`src/rtl/riscv_base_mul_arbiter_pkg.sv`:
```
`default_nettype none
// ============================================================================
// Module      : riscv_base_mul_arbiter_pkg
// Description : Shared types and constants for the two-requester multiplier
//               arbiter: tag layout, id/rd widths, RV32M multiply encodings.
// Revision    : 1.0 - initial release
// ============================================================================
package riscv_base_mul_arbiter_pkg;

  localparam int XLEN = 32;
  localparam int ID_W = 1;
  localparam int RD_W = 5;

  // RV32M multiply encodings (opcode 0110011, funct7 0000001)
  localparam logic [31:0] INST_MUL_MASK    = 32'hFE00707F;
  localparam logic [31:0] INST_MUL         = 32'h02000033;
  localparam logic [31:0] INST_MULH        = 32'h02001033;
  localparam logic [31:0] INST_MULHSU      = 32'h02002033;
  localparam logic [31:0] INST_MULHU       = 32'h02003033;

  // One in-flight operation: owner id and destination register
  typedef struct packed {
    logic            valid;
    logic [ID_W-1:0] id;
    logic [RD_W-1:0] rd;
  } mul_tag_t;

  // True when the instruction word is one of the four multiply forms
  function automatic logic is_mul_op(input logic [31:0] op);
    logic [31:0] masked;
    masked = op & INST_MUL_MASK;
    return (masked == INST_MUL) || (masked == INST_MULH) ||
           (masked == INST_MULHSU) || (masked == INST_MULHU);
  endfunction

endpackage
`default_nettype wire

```
`src/rtl/riscv_base_mul_arbiter_tag_pipe.sv`:
```
`default_nettype none
// ============================================================================
// Module      : riscv_base_mul_arbiter_tag_pipe
// Description : STAGES-deep shift register of {valid, id, rd} that travels in
//               lock-step with the multiplier pipeline; freezes on hold.
// Revision    : 1.0 - initial release
// ============================================================================
module riscv_base_mul_arbiter_tag_pipe
  import riscv_base_mul_arbiter_pkg::*;
#(
  parameter int STAGES = 2
) (
  input  logic     clk_i,
  input  logic     rst_i,
  input  logic     hold_i,
  input  mul_tag_t tag_in,
  output mul_tag_t tag_out,
  output logic     any_valid
);

  mul_tag_t stage_q [STAGES];

  // Shift the tags one stage per non-held cycle; reset drops everything in flight
  always_ff @(posedge clk_i) begin
    if (rst_i) begin
      for (int i = 0; i < STAGES; i++) begin
        stage_q[i] <= '0;
      end
    end else if (!hold_i) begin
      stage_q[0] <= tag_in;
      for (int i = 1; i < STAGES; i++) begin
        stage_q[i] <= stage_q[i-1];
      end
    end
  end

  // Any occupied stage means work is still in flight
  always_comb begin
    any_valid = 1'b0;
    for (int i = 0; i < STAGES; i++) begin
      any_valid = any_valid | stage_q[i].valid;
    end
  end

  assign tag_out = stage_q[STAGES-1];

endmodule
`default_nettype wire

```
`src/rtl/riscv_base_mul_arbiter.sv`:
```
`default_nettype none
// ============================================================================
// Module      : riscv_base_mul_arbiter
// Description : Round-robin arbiter sharing one pipelined multiplier between
//               two requesters; tags each issue and routes results back.
// Revision    : 1.0 - initial release
// ============================================================================
module riscv_base_mul_arbiter
  import riscv_base_mul_arbiter_pkg::*;
#(
  parameter int MULT_STAGES = 2
) (
  input  logic            clk_i,
  input  logic            rst_i,
  input  logic            hold_i,
  input  logic            req0_valid_i,
  output logic            req0_ready_o,
  input  logic [XLEN-1:0] req0_opcode_i,
  input  logic [XLEN-1:0] req0_ra_operand_i,
  input  logic [XLEN-1:0] req0_rb_operand_i,
  input  logic [RD_W-1:0] req0_rd_idx_i,
  input  logic            req1_valid_i,
  output logic            req1_ready_o,
  input  logic [XLEN-1:0] req1_opcode_i,
  input  logic [XLEN-1:0] req1_ra_operand_i,
  input  logic [XLEN-1:0] req1_rb_operand_i,
  input  logic [RD_W-1:0] req1_rd_idx_i,
  output logic            mul_valid_o,
  output logic [XLEN-1:0] mul_opcode_o,
  output logic [XLEN-1:0] mul_ra_operand_o,
  output logic [XLEN-1:0] mul_rb_operand_o,
  output logic [RD_W-1:0] mul_rd_idx_o,
  output logic            mul_hold_o,
  input  logic [XLEN-1:0] mul_result_i,
  output logic            resp0_valid_o,
  output logic [RD_W-1:0] resp0_rd_idx_o,
  output logic [XLEN-1:0] resp0_value_o,
  output logic            resp1_valid_o,
  output logic [RD_W-1:0] resp1_rd_idx_o,
  output logic [XLEN-1:0] resp1_value_o,
  output logic            busy_o
);

  logic     prio_q;
  logic     grant0;
  logic     grant1;
  mul_tag_t tag_in;
  mul_tag_t tag_last;
  logic     tags_busy;
  logic     resp_fire;

  // Grant a lone requester, or the one the pointer favours on a conflict
  always_comb begin
    grant0 = !hold_i && req0_valid_i && (!req1_valid_i || (prio_q == 1'b0));
    grant1 = !hold_i && req1_valid_i && (!req0_valid_i || (prio_q == 1'b1));
  end

  // Pointer moves to the loser after every grant so both sides alternate
  always_ff @(posedge clk_i) begin
    if (rst_i) begin
      prio_q <= 1'b0;
    end else if (grant0) begin
      prio_q <= 1'b1;
    end else if (grant1) begin
      prio_q <= 1'b0;
    end
  end

  // Steer the winner onto the multiplier port; zeros when nothing issues
  always_comb begin
    mul_valid_o      = grant0 | grant1;
    mul_opcode_o     = '0;
    mul_ra_operand_o = '0;
    mul_rb_operand_o = '0;
    mul_rd_idx_o     = '0;
    tag_in           = '0;
    if (grant0) begin
      mul_opcode_o     = req0_opcode_i;
      mul_ra_operand_o = req0_ra_operand_i;
      mul_rb_operand_o = req0_rb_operand_i;
      mul_rd_idx_o     = req0_rd_idx_i;
      tag_in           = '{valid: 1'b1, id: 1'b0, rd: req0_rd_idx_i};
    end else if (grant1) begin
      mul_opcode_o     = req1_opcode_i;
      mul_ra_operand_o = req1_ra_operand_i;
      mul_rb_operand_o = req1_rb_operand_i;
      mul_rd_idx_o     = req1_rd_idx_i;
      tag_in           = '{valid: 1'b1, id: 1'b1, rd: req1_rd_idx_i};
    end
  end

  assign req0_ready_o = grant0;
  assign req1_ready_o = grant1;
  assign mul_hold_o   = hold_i;

  riscv_base_mul_arbiter_tag_pipe #(
    .STAGES (MULT_STAGES)
  ) u_tag_pipe (
    .clk_i     (clk_i),
    .rst_i     (rst_i),
    .hold_i    (hold_i),
    .tag_in    (tag_in),
    .tag_out   (tag_last),
    .any_valid (tags_busy)
  );

  // Route the returning result to its owner; held cycles deliver nothing
  always_comb begin
    resp_fire      = tag_last.valid && !hold_i;
    resp0_valid_o  = resp_fire && (tag_last.id == 1'b0);
    resp1_valid_o  = resp_fire && (tag_last.id == 1'b1);
    resp0_rd_idx_o = resp0_valid_o ? tag_last.rd : '0;
    resp1_rd_idx_o = resp1_valid_o ? tag_last.rd : '0;
    resp0_value_o  = resp0_valid_o ? mul_result_i : '0;
    resp1_value_o  = resp1_valid_o ? mul_result_i : '0;
  end

  assign busy_o = tags_busy | req0_valid_i | req1_valid_i;

  // Non-M opcodes are legal here; they ride the pipe and return zero
  cover property (@(posedge clk_i) disable iff (rst_i)
                  mul_valid_o && !is_mul_op(mul_opcode_o));

endmodule
`default_nettype wire

```
`config.mk`:
```
export PLATFORM = ihp-sg13g2
export DESIGN_NAME = riscv_base_mul_arbiter
export DESIGN_NICKNAME = d
export VERILOG_FILES = /design/src/rtl/riscv_base_mul_arbiter_pkg.sv /design/src/rtl/riscv_base_mul_arbiter_tag_pipe.sv /design/src/rtl/riscv_base_mul_arbiter.sv
export SDC_FILE = /design/constraint.sdc
export NUM_CORES = 1
export LEC_CHECK = 0
export BUFFER_PORTS_ARGS = -buffer_cell sg13g2_buf_4
export CAP_MARGIN = 15
export CORE_MARGIN = 30
export CORE_UTILIZATION = 35
export DETAILED_ROUTE_END_ITERATION = 8
export GPL_ROUTABILITY_DRIVEN = 0
export PLACE_DENSITY = 0.93
export SLEW_MARGIN = 30
export SYNTH_ARGS = -nofsm -noshare
export SYNTH_HDL_FRONTEND = slang
export SYNTH_SLANG_ARGS = --single-unit
export TNS_END_PERCENT = 10
```
`constraint.sdc`:
```
create_clock -name clk_i -period 1.7 [get_ports clk_i]
set_clock_uncertainty 0.2 [all_clocks]
set_input_delay 0.085 -clock clk_i [delete_from_list [all_inputs] [get_ports clk_i]]
set_output_delay 0.085 -clock clk_i [all_outputs]
set_load 0.02 [all_outputs]
```
======== Word-level counts from Yosys, hierarchy flattened ========
Memory sizes are Yosys's and may differ from the RTL's.
Index checks and enable logic that the tools add are counted.
operators by class
  add/subtract/negate cells ............... 0
  multiply operators ...................... 0
  divide/modulo/power cells ............... 0
  magnitude comparators ................... 0
  equal/unequal tests ..................... 0
  shift-type cells ........................ 0
  mux-type cells .......................... 23
  bitwise logic cells ..................... 8
  reduce and logical (&&, ||, !) cells .... 13
operators by type and width
  kind               number
  $mux 32            8
  $mux 7             4
  $mux 5             4
  $logic_and 1x1->1  7
  $mux 1             7
  $or 1x1->1         6
  $logic_not 1->1    3
  $logic_or 1x1->1   2
  $not 1->1          2
  $reduce_bool 2->1  1
storage, ports and cells
  flip-flop bits (word level) ............. 1
  latch bits .............................. 0
  RAM bits ................................ 14
  bits in read-only memories .............. 0
  bits of input ports ..................... 239
  output and inout port bits .............. 182
  word-level logic and storage cells ...... 46
  memories kept ........................... 1
memory list
  memory              depth  width  read ports  clocked after Yosys merged registers in  write ports  line                                   source
  u_tag_pipe.stage_q  2      7      2           0                                        2            riscv_base_mul_arbiter_tag_pipe.sv:21  mul_tag_t stage_q [STAGES];

======== Logic depth before layout (Yosys ltp) ========
Gate-level depths: netlist of the first run.
  word-level depth ........................ 6
  depth in mapped cells ................... 7
  mapped depth without buffers ............ 3

======== By module ========
Synthesis of the first run repeated with hierarchy kept, for this count alone.
second synthesis, totals
  cells, all modules ...................... 531
  area, all modules ....................... 5960.3 um^2
by module, submodules not included
  module                           instances  cells an instance  area each (um^2)  seq. area each (um^2)
  riscv_base_mul_arbiter           1          462                4695.7            49.0
  riscv_base_mul_arbiter_tag_pipe  1          69                 1264.6            685.8

======== Least setup slack after synthesis of the first run ========
No wires, ideal clock.
  kind .................................... register to output
  start point ............................. register prio_q
  end point ............................... output mul_rb_operand_o[13]
  arrival time ............................ 0.839 ns
  required time ........................... 1.415 ns
  path slack .............................. 0.576 ns
  stages on the path, launching flop included .. 7
  path buffers ............................ 3
  cells stage by stage .................... dfrbpq_1 nand2b_2 nand3_1 buf_4 buf_8 buf_8 o21ai_1
between the ends
  cells in the longest elaborated chain, start to end .. 4
  elaborated cells between the ends (all ways) .. 7
  those cells by class .................... mux (2); bitwise (1); reduce/logical (4)
ends and longest elaborated chain
  element                                                line                                                        source
  start, declared                                        riscv_base_mul_arbiter.sv:44                                logic prio_q;
  start signal, assigned                                 riscv_base_mul_arbiter.sv:61                                prio_q <= 1'b0;
  start signal, assigned                                 riscv_base_mul_arbiter.sv:63                                prio_q <= 1'b1;
  start signal, assigned                                 riscv_base_mul_arbiter.sv:65                                prio_q <= 1'b0;
  $logic_or 1x1->1 or $not 1->1 (tied branches)          riscv_base_mul_arbiter.sv:55, riscv_base_mul_arbiter.sv:54
  $logic_and 1x1->1 or $logic_or 1x1->1 (tied branches)  riscv_base_mul_arbiter.sv:55, riscv_base_mul_arbiter.sv:54
  $mux 32 or $logic_and 1x1->1 (tied branches)           riscv_base_mul_arbiter.sv:83, riscv_base_mul_arbiter.sv:54
  $mux 32 *                                              riscv_base_mul_arbiter.sv:77                                if (grant0) begin
  end, declared                                          riscv_base_mul_arbiter.sv:31                                output logic [XLEN-1:0] mul_rb_operand_o,
Every way passes the cells marked *; elsewhere a longest branch is shown, timed or not.

======== Worst setup path after layout of the first run ========
  start point ............................. register prio_q
  end point ............................... output mul_rb_operand_o[14]
The elaborated chain is that of the path after synthesis.

==> results.cfg, run 1 <==
[placed_design]
place_area_um2 = 11000
hpwl_um = 31900
portBuffers = 420
pre_cts_ws_ns = 0.198

[routing]
totalWireLength_um = 34300
drt-vias-per-instance = 5.23
drtIter0Drc = 353
route.detailed.drc = 0
vias = 5044
first_pass_iters = 5
antenna_left = 0
avgRoutedWirePerCell_um = 35.6

[global_route]
grt_max_degree = 9
grt_pass1_vias = 4885
grt_pass1_wl_um = 44700
grtUsageTotal_pct = 13.6
antenna_found_initial = 0
grt_overflow = 0

[min_path]
hold_path.class = in -> reg

[finish]
design_area_um2 = 11200
drive_above_1_share_pct = 45.1
fin_util_pct = 80.3
antenna_cells = 0
area_growth_pct = 125
nets = 1205

[synthesis]
synth_common_cells = o21ai_1 (103), inv_1 (99), nand3_1 (97)
synth.avg_cell_area_um2 = 9.94
yosysTopAreaCell = o21ai_1
synth_cell_types = 20
synth-seq-area-share_pct = 14.8
synth_flop_cell = dfrbpq_1
yosys_register_bits = 15
synthDominantCellAreaShare_pct = 18.8
ys_warn_count = 1
synthTopCellsByArea = o21ai_1 (19%), nand3_1 (18%), and2_1 (16%)
synth_most_common_cell = o21ai_1
syn_inst = 499
netlist_area_um2 = 4960

[timing]
fanout_violations = 0
period_needed_ns = 1.59
fin_ws_ns = 0.106
worst_pin_slew_ns = 0.188
tns_ns = 0
drv_slew = 0
slew-limit-headroom_pct = 92.5
period_share_pct = 93.8
finalHoldViolCount = 0
finalSetupViolCount = 0
grt_setup_unrepaired = false
fmax_mhz = 627

[pwr]
cellLeakagePower_nw = 309
peakVddDrop_mv = 9.18
power_density_nw_per_um2 = 142
fin_total_pwr_mw = 1.58

[clock_tree]
numCtsBuffers = 5
cts_tree = done
cts_sinks = 15
path_clk_slew_ns = 0.04
h-tree-depth = 2
clk_root_buffer_cell = buf_4
clock_latency_ns = 0.18
clockBufferDepth = 2

[critical_path]
required_ns = 1.41
cp-start-kind = flop
reg2reg_slack_ns = 0.51
worstSetupPathType = reg -> out
critPathSlowestCell = dfrbpq_1
path_cells = nand2b_2 -> nand3_1 -> buf_4 -> buf_2 -> buf_2 -> buf_2 -> o21ai_1 -> buf_4
worstPathArrival_ns = 1.31
crit_fanout = 8
slowest_delay_ns = 0.20
end_kind = primary output
cp_common_cell = buf_2

[floorplanning]
fp.dieH_um = 179
dieWidth_um = 179
dieArea_um2 = 32100
taps = 0
core-area_um2 = 13900
io_pins = 421
rows = 31
start_util_pct = 35.7

[job]
cap_violations = 0

[status]
status = finished, final reports clean
-- final timing paths --
path                                               start                                      to  cells past startpoint
setup / recovery                     prio_q$_SDFFE_PP0P_                    mul_rb_operand_o[14]                      8
hold / removal                                    hold_i  u_tag_pipe.stage_q[0][8]$_SDFFCE_PN0P_                      4
setup reg to reg                     prio_q$_SDFFE_PP0P_  u_tag_pipe.stage_q[0][0]$_SDFFCE_PN0P_                      5
hold reg to reg   u_tag_pipe.stage_q[0][1]$_SDFFCE_PN0P_  u_tag_pipe.stage_q[0][8]$_SDFFCE_PN0P_                      2
-- cells by family after synthesis --
| family | count (synthesis) | share of synthesized area [%] |
|---|---|---|
| AO/OA/AOI/OAI | 122 | 22.5 |
| AND/OR/NAND/NOR | 213 | 38.4 |
| flip-flops | 15 | 14.8 |
| buffers and inverters | 148 | 24.1 |
| other | 1 | 0.146 |
-- state kept, by name, indices dropped and copies added (netlist names) --
register,count
prio_q,1
u_tag_pipe.stage_q,14
-- critical path: cells and delay by family (launching register included) --
kind | cells | cell delay [ns]
AO/OA/AOI/OAI | 1 | 0.13
AND/OR/NAND/NOR | 2 | 0.21
buffers and inverters | 5 | 0.60
flip-flops | 1 | 0.20
-- power breakdown --
part / switching [mW] / total, mW / internal [mW]
sequential: 0.00737 / 0.506 / 0.498
combinational: 0.393 / 0.886 / 0.492
clock: 0.0821 / 0.191 / 0.109
-- cells in the final DEF (no fill, tap or decap), drive strengths merged, types with 7 or more instances in the layout --
cell / Yosys / layout
tiehi: 1 / 15
buf: 48 / 497
dfrbpq: 15 / 15
a21oi: 14 / 14
nand2: 18 / 18
o21ai: 103 / 103
nand3: 97 / 97
inv: 100 / 101
nor2: 7 / 7
and2: 86 / 86
-- routing by layer --
layer   GRT usage [%]  vias to the layer above  wire length [um]  share of wire [%]
Metal1              -                     2522                 -                  -
Metal2           29.7                     2320             14900                 43
Metal3           24.7                      198             18000                 53
Metal4          0.507                        4              1350                3.9
Metal5              0                        -                66               0.19
-- through the flow --
| stage | hold slack, ns | std cells |
|---|---|---|
| 3_5_place_dp | 0.0223 | 956 |
| 2_1_floorplan | 0.0551 | 513 |
| 5_1_grt | 0.0466 | 965 |
| 3_3_place_gp | 0.0187 | 956 |
| 4_1_cts | 0.0246 | 965 |
| 6_report | 0.0252 | 965 |
-- final cells by class --
cell class,instances,area (um2)
timing repair buffer,494,6670
multi-input combinational,335,3020
fill,589,2740
sequential,15,735
inverter,100,546
tie,15,109
clock buffer,5,72.6
clock inverter,1,5.44
-- timing repair --
item / 4_1_cts / 5_1_grt
setup buffers: 1 / 0
hold buffers: 2 / 0
hold endpoints to repair: 7 / 0
pin swaps: 1 / 0
setup endpoints to repair: 2 / 17
gates resized for setup: 0 / 3
No activity file was read; power rests on OpenSTA's default activity.
==> run 2, diff against run 1 <==
Settings changed: PLACE_DENSITY 0.93 to 0.87, SYNTH_HIERARCHICAL from default to 1.
==> results.cfg, run 2 <==
[routing]
route.detailed.drc = 0
avgRoutedWirePerCell_um = 33.6
antenna_left = 0
vias = 5411
totalWireLength_um = 33500
drtIter0Drc = 356
first_pass_iters = 4
drt-vias-per-instance = 5.43

[finish]
fin_util_pct = 70.6
nets = 1236
top_regs = u_tag_pipe/stage_q (14), prio_q (1)
regMostFlops = u_tag_pipe/stage_q
antenna_cells = 0
mostFrequentLayoutCells = buf_4 (426), nand2_1 (116), o21ai_1 (102), nand4_1 (101), buf_1 (87)
area_growth_pct = 98.1
largest_reg_flops = 14
drive_above_1_share_pct = 45.1
fill_cells = 853
final_common_cell = buf_4

[pwr]
peakVddDrop_mv = 3.41
power_density_nw_per_um2 = 139
p_int_mw = 1.12
p_seq_share_pct = 30.2
netSwitchingPower_mw = 0.518
p_clk_share_pct = 11.7
fin_total_pwr_mw = 1.64
switching_share_pct = 31.7
combPwrFrac_pct = 58.1
cellLeakagePower_nw = 433

[synthesis]
synth.avg_cell_area_um2 = 11.2
yosys_register_bits = 15
synthTopCellsByArea = nand4_1 (18%), o21ai_1 (16%), nand2_1 (14%)
synth-seq-area-share_pct = 12.3
synthDominantCellAreaShare_pct = 18.4
yosysTopAreaCell = nand4_1
ys_warn_count = 4
synth_most_common_cell = nand2_1
synth_cell_types = 22
netlist_area_um2 = 5960
synth_flop_cell = dfrbpq_1
syn_inst = 531
synth_common_cells = nand2_1 (116), o21ai_1 (102), nand4_1 (101)

[timing]
fmax_mhz = 619
slew-limit-headroom_pct = 92.1
finalSetupViolCount = 0
period_needed_ns = 1.62
fanout_violations = 0
period_share_pct = 95.1
worst_pin_slew_ns = 0.199
grt_setup_unrepaired = false
finalHoldViolCount = 0
drv_slew = 0
tns_ns = 0

[critical_path]
cp-start-kind = input pin
path_cells = dlygate4sd3_1 -> buf_4 -> nand2_2 -> buf_2 -> buf_1 -> nand4_1 -> o21ai_1 -> buf_4
worstPathArrival_ns = 1.33
required_ns = 1.41
cp_common_cell = buf_4
reg2reg_slack_ns = 0.50
slowest_delay_ns = 0.38
worstRegToRegCells = 6
end_kind = primary output
crit_fanout = 8
worstSetupPathType = in -> out
critPathSlowestCell = dlygate4sd3_1

[min_path]
hold_path_depth = 5
hold_path.class = in -> reg

[floorplanning]
dieWidth_um = 190
dieArea_um2 = 36300
core-area_um2 = 16700
rows = 34
taps = 0
fp.dieH_um = 190
io_pins = 421
start_util_pct = 35.7

[clock_tree]
h-tree-depth = 2
cts_sinks = 15
clock_latency_ns = 0.18
cts_setup_buffers = 0
numCtsBuffers = 5
clockBufferDepth = 2
cts_tree = done
path_clk_slew_ns = 0.03
clk_root_buffer_cell = buf_4

[placed_design]
hpwl_um = 30600
portBuffers = 420

[global_route]
grt_pass1_vias = 5365
grt_pass1_wl_um = 45500
grtUsageTotal_pct = 11.8
grt_overflow = 0
antenna_found_initial = 0
grt_max_degree = 9

[status]
status = finished, final reports clean

[job]
cap_violations = 0
## run 2: final timing paths
check                                               from                                endpoint
setup / recovery                            req1_valid_i                    mul_rb_operand_o[15]
hold reg to reg   u_tag_pipe/stage_q[0][1]$_SDFFCE_PN0P_  u_tag_pipe/stage_q[0][1]$_SDFFCE_PN0P_
setup reg to reg                     prio_q$_SDFFE_PP0P_  u_tag_pipe/stage_q[0][4]$_SDFFCE_PN0P_
hold / removal                          req1_rd_idx_i[0]  u_tag_pipe/stage_q[0][0]$_SDFFCE_PN0P_
## run 2: logic make-up after synthesis
group	after synthesis	share of synthesized area, %
other	2	0.244
buffers and inverters	81	21.3
DFF	15	12.3
and+or+nand+nor	316	47.7
AOI/OAI and AO/OA	117	18.4
## run 2: power by group through the flow
stage	clock network (mW)	logic, mW	registers (mW)
6_report	0.191	0.951	0.494
5_1_grt	0.214	1.01	0.494
4_1_cts	0.197	0.948	0.494
3_5_place_dp	0	0.941	0.499
3_3_place_gp	0	0.930	0.499
2_1_floorplan	0	0.424	0.498
## run 2: metal layers
metal   global-route usage, %  vias up  routed length [um]
Metal2                   26.3     2497               15500
Metal5                      0        -                   0
Metal3                   21.0      140               17100
Metal4                  0.319        0                 925
Metal1                      -     2774                   -
## run 2: metrics by stage
step	hold slack (ns)	worst slack, ns	cell area, um2	instances
after floorplan	-0.0623	0.432	6050	544
after global routing	0.0178	0.00584	11800	996
after global placement	0.0544	0.341	11700	987
final	0.0124	0.0838	11800	996
after CTS	0.00147	0.0177	11800	996
after detailed placement	0.0580	0.310	11700	987
## run 2: worst max-delay path: cells and delay by family
kind	cells	cell delay [ns]
simple gates	2	0.21
compound gates	1	0.09
buf+inv	5	0.94
## run 2: cell type report
cell class | instances | area, um2 | share of cell area (%)
clock buffers | 5 | 72.6 | 0.615
clock inverters | 1 | 5.44 | 0.0461
inverters | 3 | 21.8 | 0.184
multi-input cells | 433 | 3940 | 33.4
flip-flops and latches | 15 | 735 | 6.22
tie cells | 15 | 109 | 0.922
repair buffers | 524 | 6920 | 58.6
## run 2: timing repair
item	4_1_cts	5_1_grt
setup endpoints to repair	0	26
hold buffers	3	0
gates resized for setup	0	7
endpoints found under the hold margin	7	0
==> run 3, diff against run 2 <==
Settings changed: HOLD_SLACK_MARGIN from default to 0.05.
==> results.cfg, run 3 (same netlist as run 2, synthesis figures left out) <==
[status]
status = finished, final reports clean

[critical_path]
worstPathArrival_ns = 1.33
r2r_start = prio_q$_SDFFE_PP0P_
crit_fanout = 8
cp-start-kind = input pin
cp_num_buf_inv = 5
required_ns = 1.41
cp_top_family = buffers and inverters
slowest_delay_ns = 0.38
reg2reg_slack_ns = 0.50
cp_common_cell = buf_4
r2r_end = u_tag_pipe/stage_q[0][4]$_SDFFCE_PN0P_
worstSetupPathType = in -> out
worstRegToRegCells = 6
end_kind = primary output
critPathSlowestCell = dlygate4sd3_1
path_cells = dlygate4sd3_1 -> buf_4 -> nand2_2 -> buf_2 -> buf_1 -> nand4_1 -> o21ai_1 -> buf_4

[clock_tree]
numCtsBuffers = 5
h-tree-depth = 2
clockBufferDepth = 2
path_clk_slew_ns = 0.03
cts_tree = done
cts_sinks = 15
cts_setup_buffers = 0
clk_root_buffer_cell = buf_4
clock_latency_ns = 0.18

[global_route]
grt_util_metal2_pct = 26.7
grt_max_degree = 9
grt_pass1_wl_um = 45900
grt_pass1_vias = 5419
grtUsageTotal_pct = 11.9
grt_overflow = 0
metal3_usage_pct = 21.1
antenna_found_initial = 0
grtUsagemetal4_pct = 0.319
busiest_layer = Metal2

[timing]
worst_pin_slew_ns = 0.199
fanout_violations = 0
grt_setup_unrepaired = false
drv_slew = 0
tns_ns = 0
fin_ws_ns = 0.0854
finalSetupViolCount = 0
fmax_mhz = 619
period_needed_ns = 1.61
finalHoldViolCount = 0
slew-limit-headroom_pct = 92.1
period_share_pct = 95.0

[pwr]
cellLeakagePower_nw = 427
peakVddDrop_mv = 4.46
power_density_nw_per_um2 = 138

[routing]
route.detailed.drc = 0
first_pass_iters = 4
wl_metal3_um = 17200
totalWireLength_um = 33700
drtIter0Drc = 383
avgRoutedWirePerCell_um = 33.6
antenna_left = 0
wl_metal2_um = 15600
drt-vias-per-instance = 5.43
vias = 5455
metal4_length_um = 973

[finish]
nets = 1245
top_regs = u_tag_pipe/stage_q (14), prio_q (1)
antenna_cells = 0
area_growth_pct = 101
regMostFlops = u_tag_pipe/stage_q
drive_above_1_share_pct = 44.7
final_common_cell = buf_4
mostFrequentLayoutCells = buf_4 (426), nand2_1 (116), o21ai_1 (102), nand4_1 (101), buf_1 (87)
largest_reg_flops = 14

[floorplanning]
start_util_pct = 35.7
dieArea_um2 = 36300
fp.dieH_um = 190
core-area_um2 = 16700
taps = 0
io_pins = 421
dieWidth_um = 190
rows = 34

[placed_design]
portBuffers = 420
pre_cts_ws_ns = 0.310
hpwl_um = 30600

[min_path]
hold_path_depth = 5
min_to = u_tag_pipe/stage_q[0][4]$_SDFFCE_PN0P_
hp-start = req1_rd_idx_i[4]
hold_path.class = in -> reg

[job]
cap_violations = 0
==> run 3: timing repair <==
item	CTS	global route
resized for setup	0	7
hold buffers	12	0
endpoints found under the setup margin	0	25
hold endpoints to repair	11	0
==> run 3: how the worst max path moves through the flow <==
stage,from,to,slack [ns],cells past startpoint
finish,req1_valid_i,mul_rb_operand_o[15],0.09,8
global route,req1_valid_i,mul_opcode_o[29],0.006,8
CTS,req1_valid_i,mul_rb_operand_o[7],0.02,8
detailed placement,hold_i,resp0_value_o[8],0.31,8
global placement,hold_i,resp0_value_o[8],0.34,8
floorplan,prio_q$_SDFFE_PP0P_,u_tag_pipe/stage_q[0][3]$_SDFFCE_PN0P_,0.43,7
==> run 3: metal layers <==
layer,part of all wire (%),up-vias
Metal1,-,2792
Metal2,46,2509
Metal3,51,154
Metal4,2.9,0
Metal5,0,-
==> run 3: worst register-to-register path: cells and delay by family (launching register included) <==
family,cells,stage delay (ns)
buf+inv,2,0.22
simple gates,1,0.12
flops,1,0.20
compound gates,3,0.35
==> run 3: per-stage QoR <==
stage | hold WS (ns) | power (mW) | util, % | area [um2] | instances
final | 0.0533 | 1.65 | 71.5 | 12000 | 1005
after global routing | 0.0587 | 1.74 | 71.5 | 12000 | 1005
after CTS | 0.0503 | 1.65 | 71.4 | 11900 | 1005
after detailed placement | 0.0580 | 1.44 | 69.8 | 11700 | 987
after global placement | 0.0544 | 1.43 | 69.8 | 11700 | 987
after floorplan | -0.0623 | 0.921 | - | 6050 | 544
==> run 3: power breakdown <==
part,switching [mW],internal [mW]
Clock,0.0816,0.109
Sequential,0.00402,0.490
Combinational,0.436,0.529
Total,0.521,1.13
==> run 3: final cells by class <==
cell class                      count  area, um2
Clock inverter                      1       5.44
Sequential cell                    15        735
Multi-Input combinational cell    433       3940
Timing Repair Buffer              533       7070
Fill cell                         842       4760
Inverter                            3       21.8
Clock buffer                        5       72.6
Tie cell                           15        109
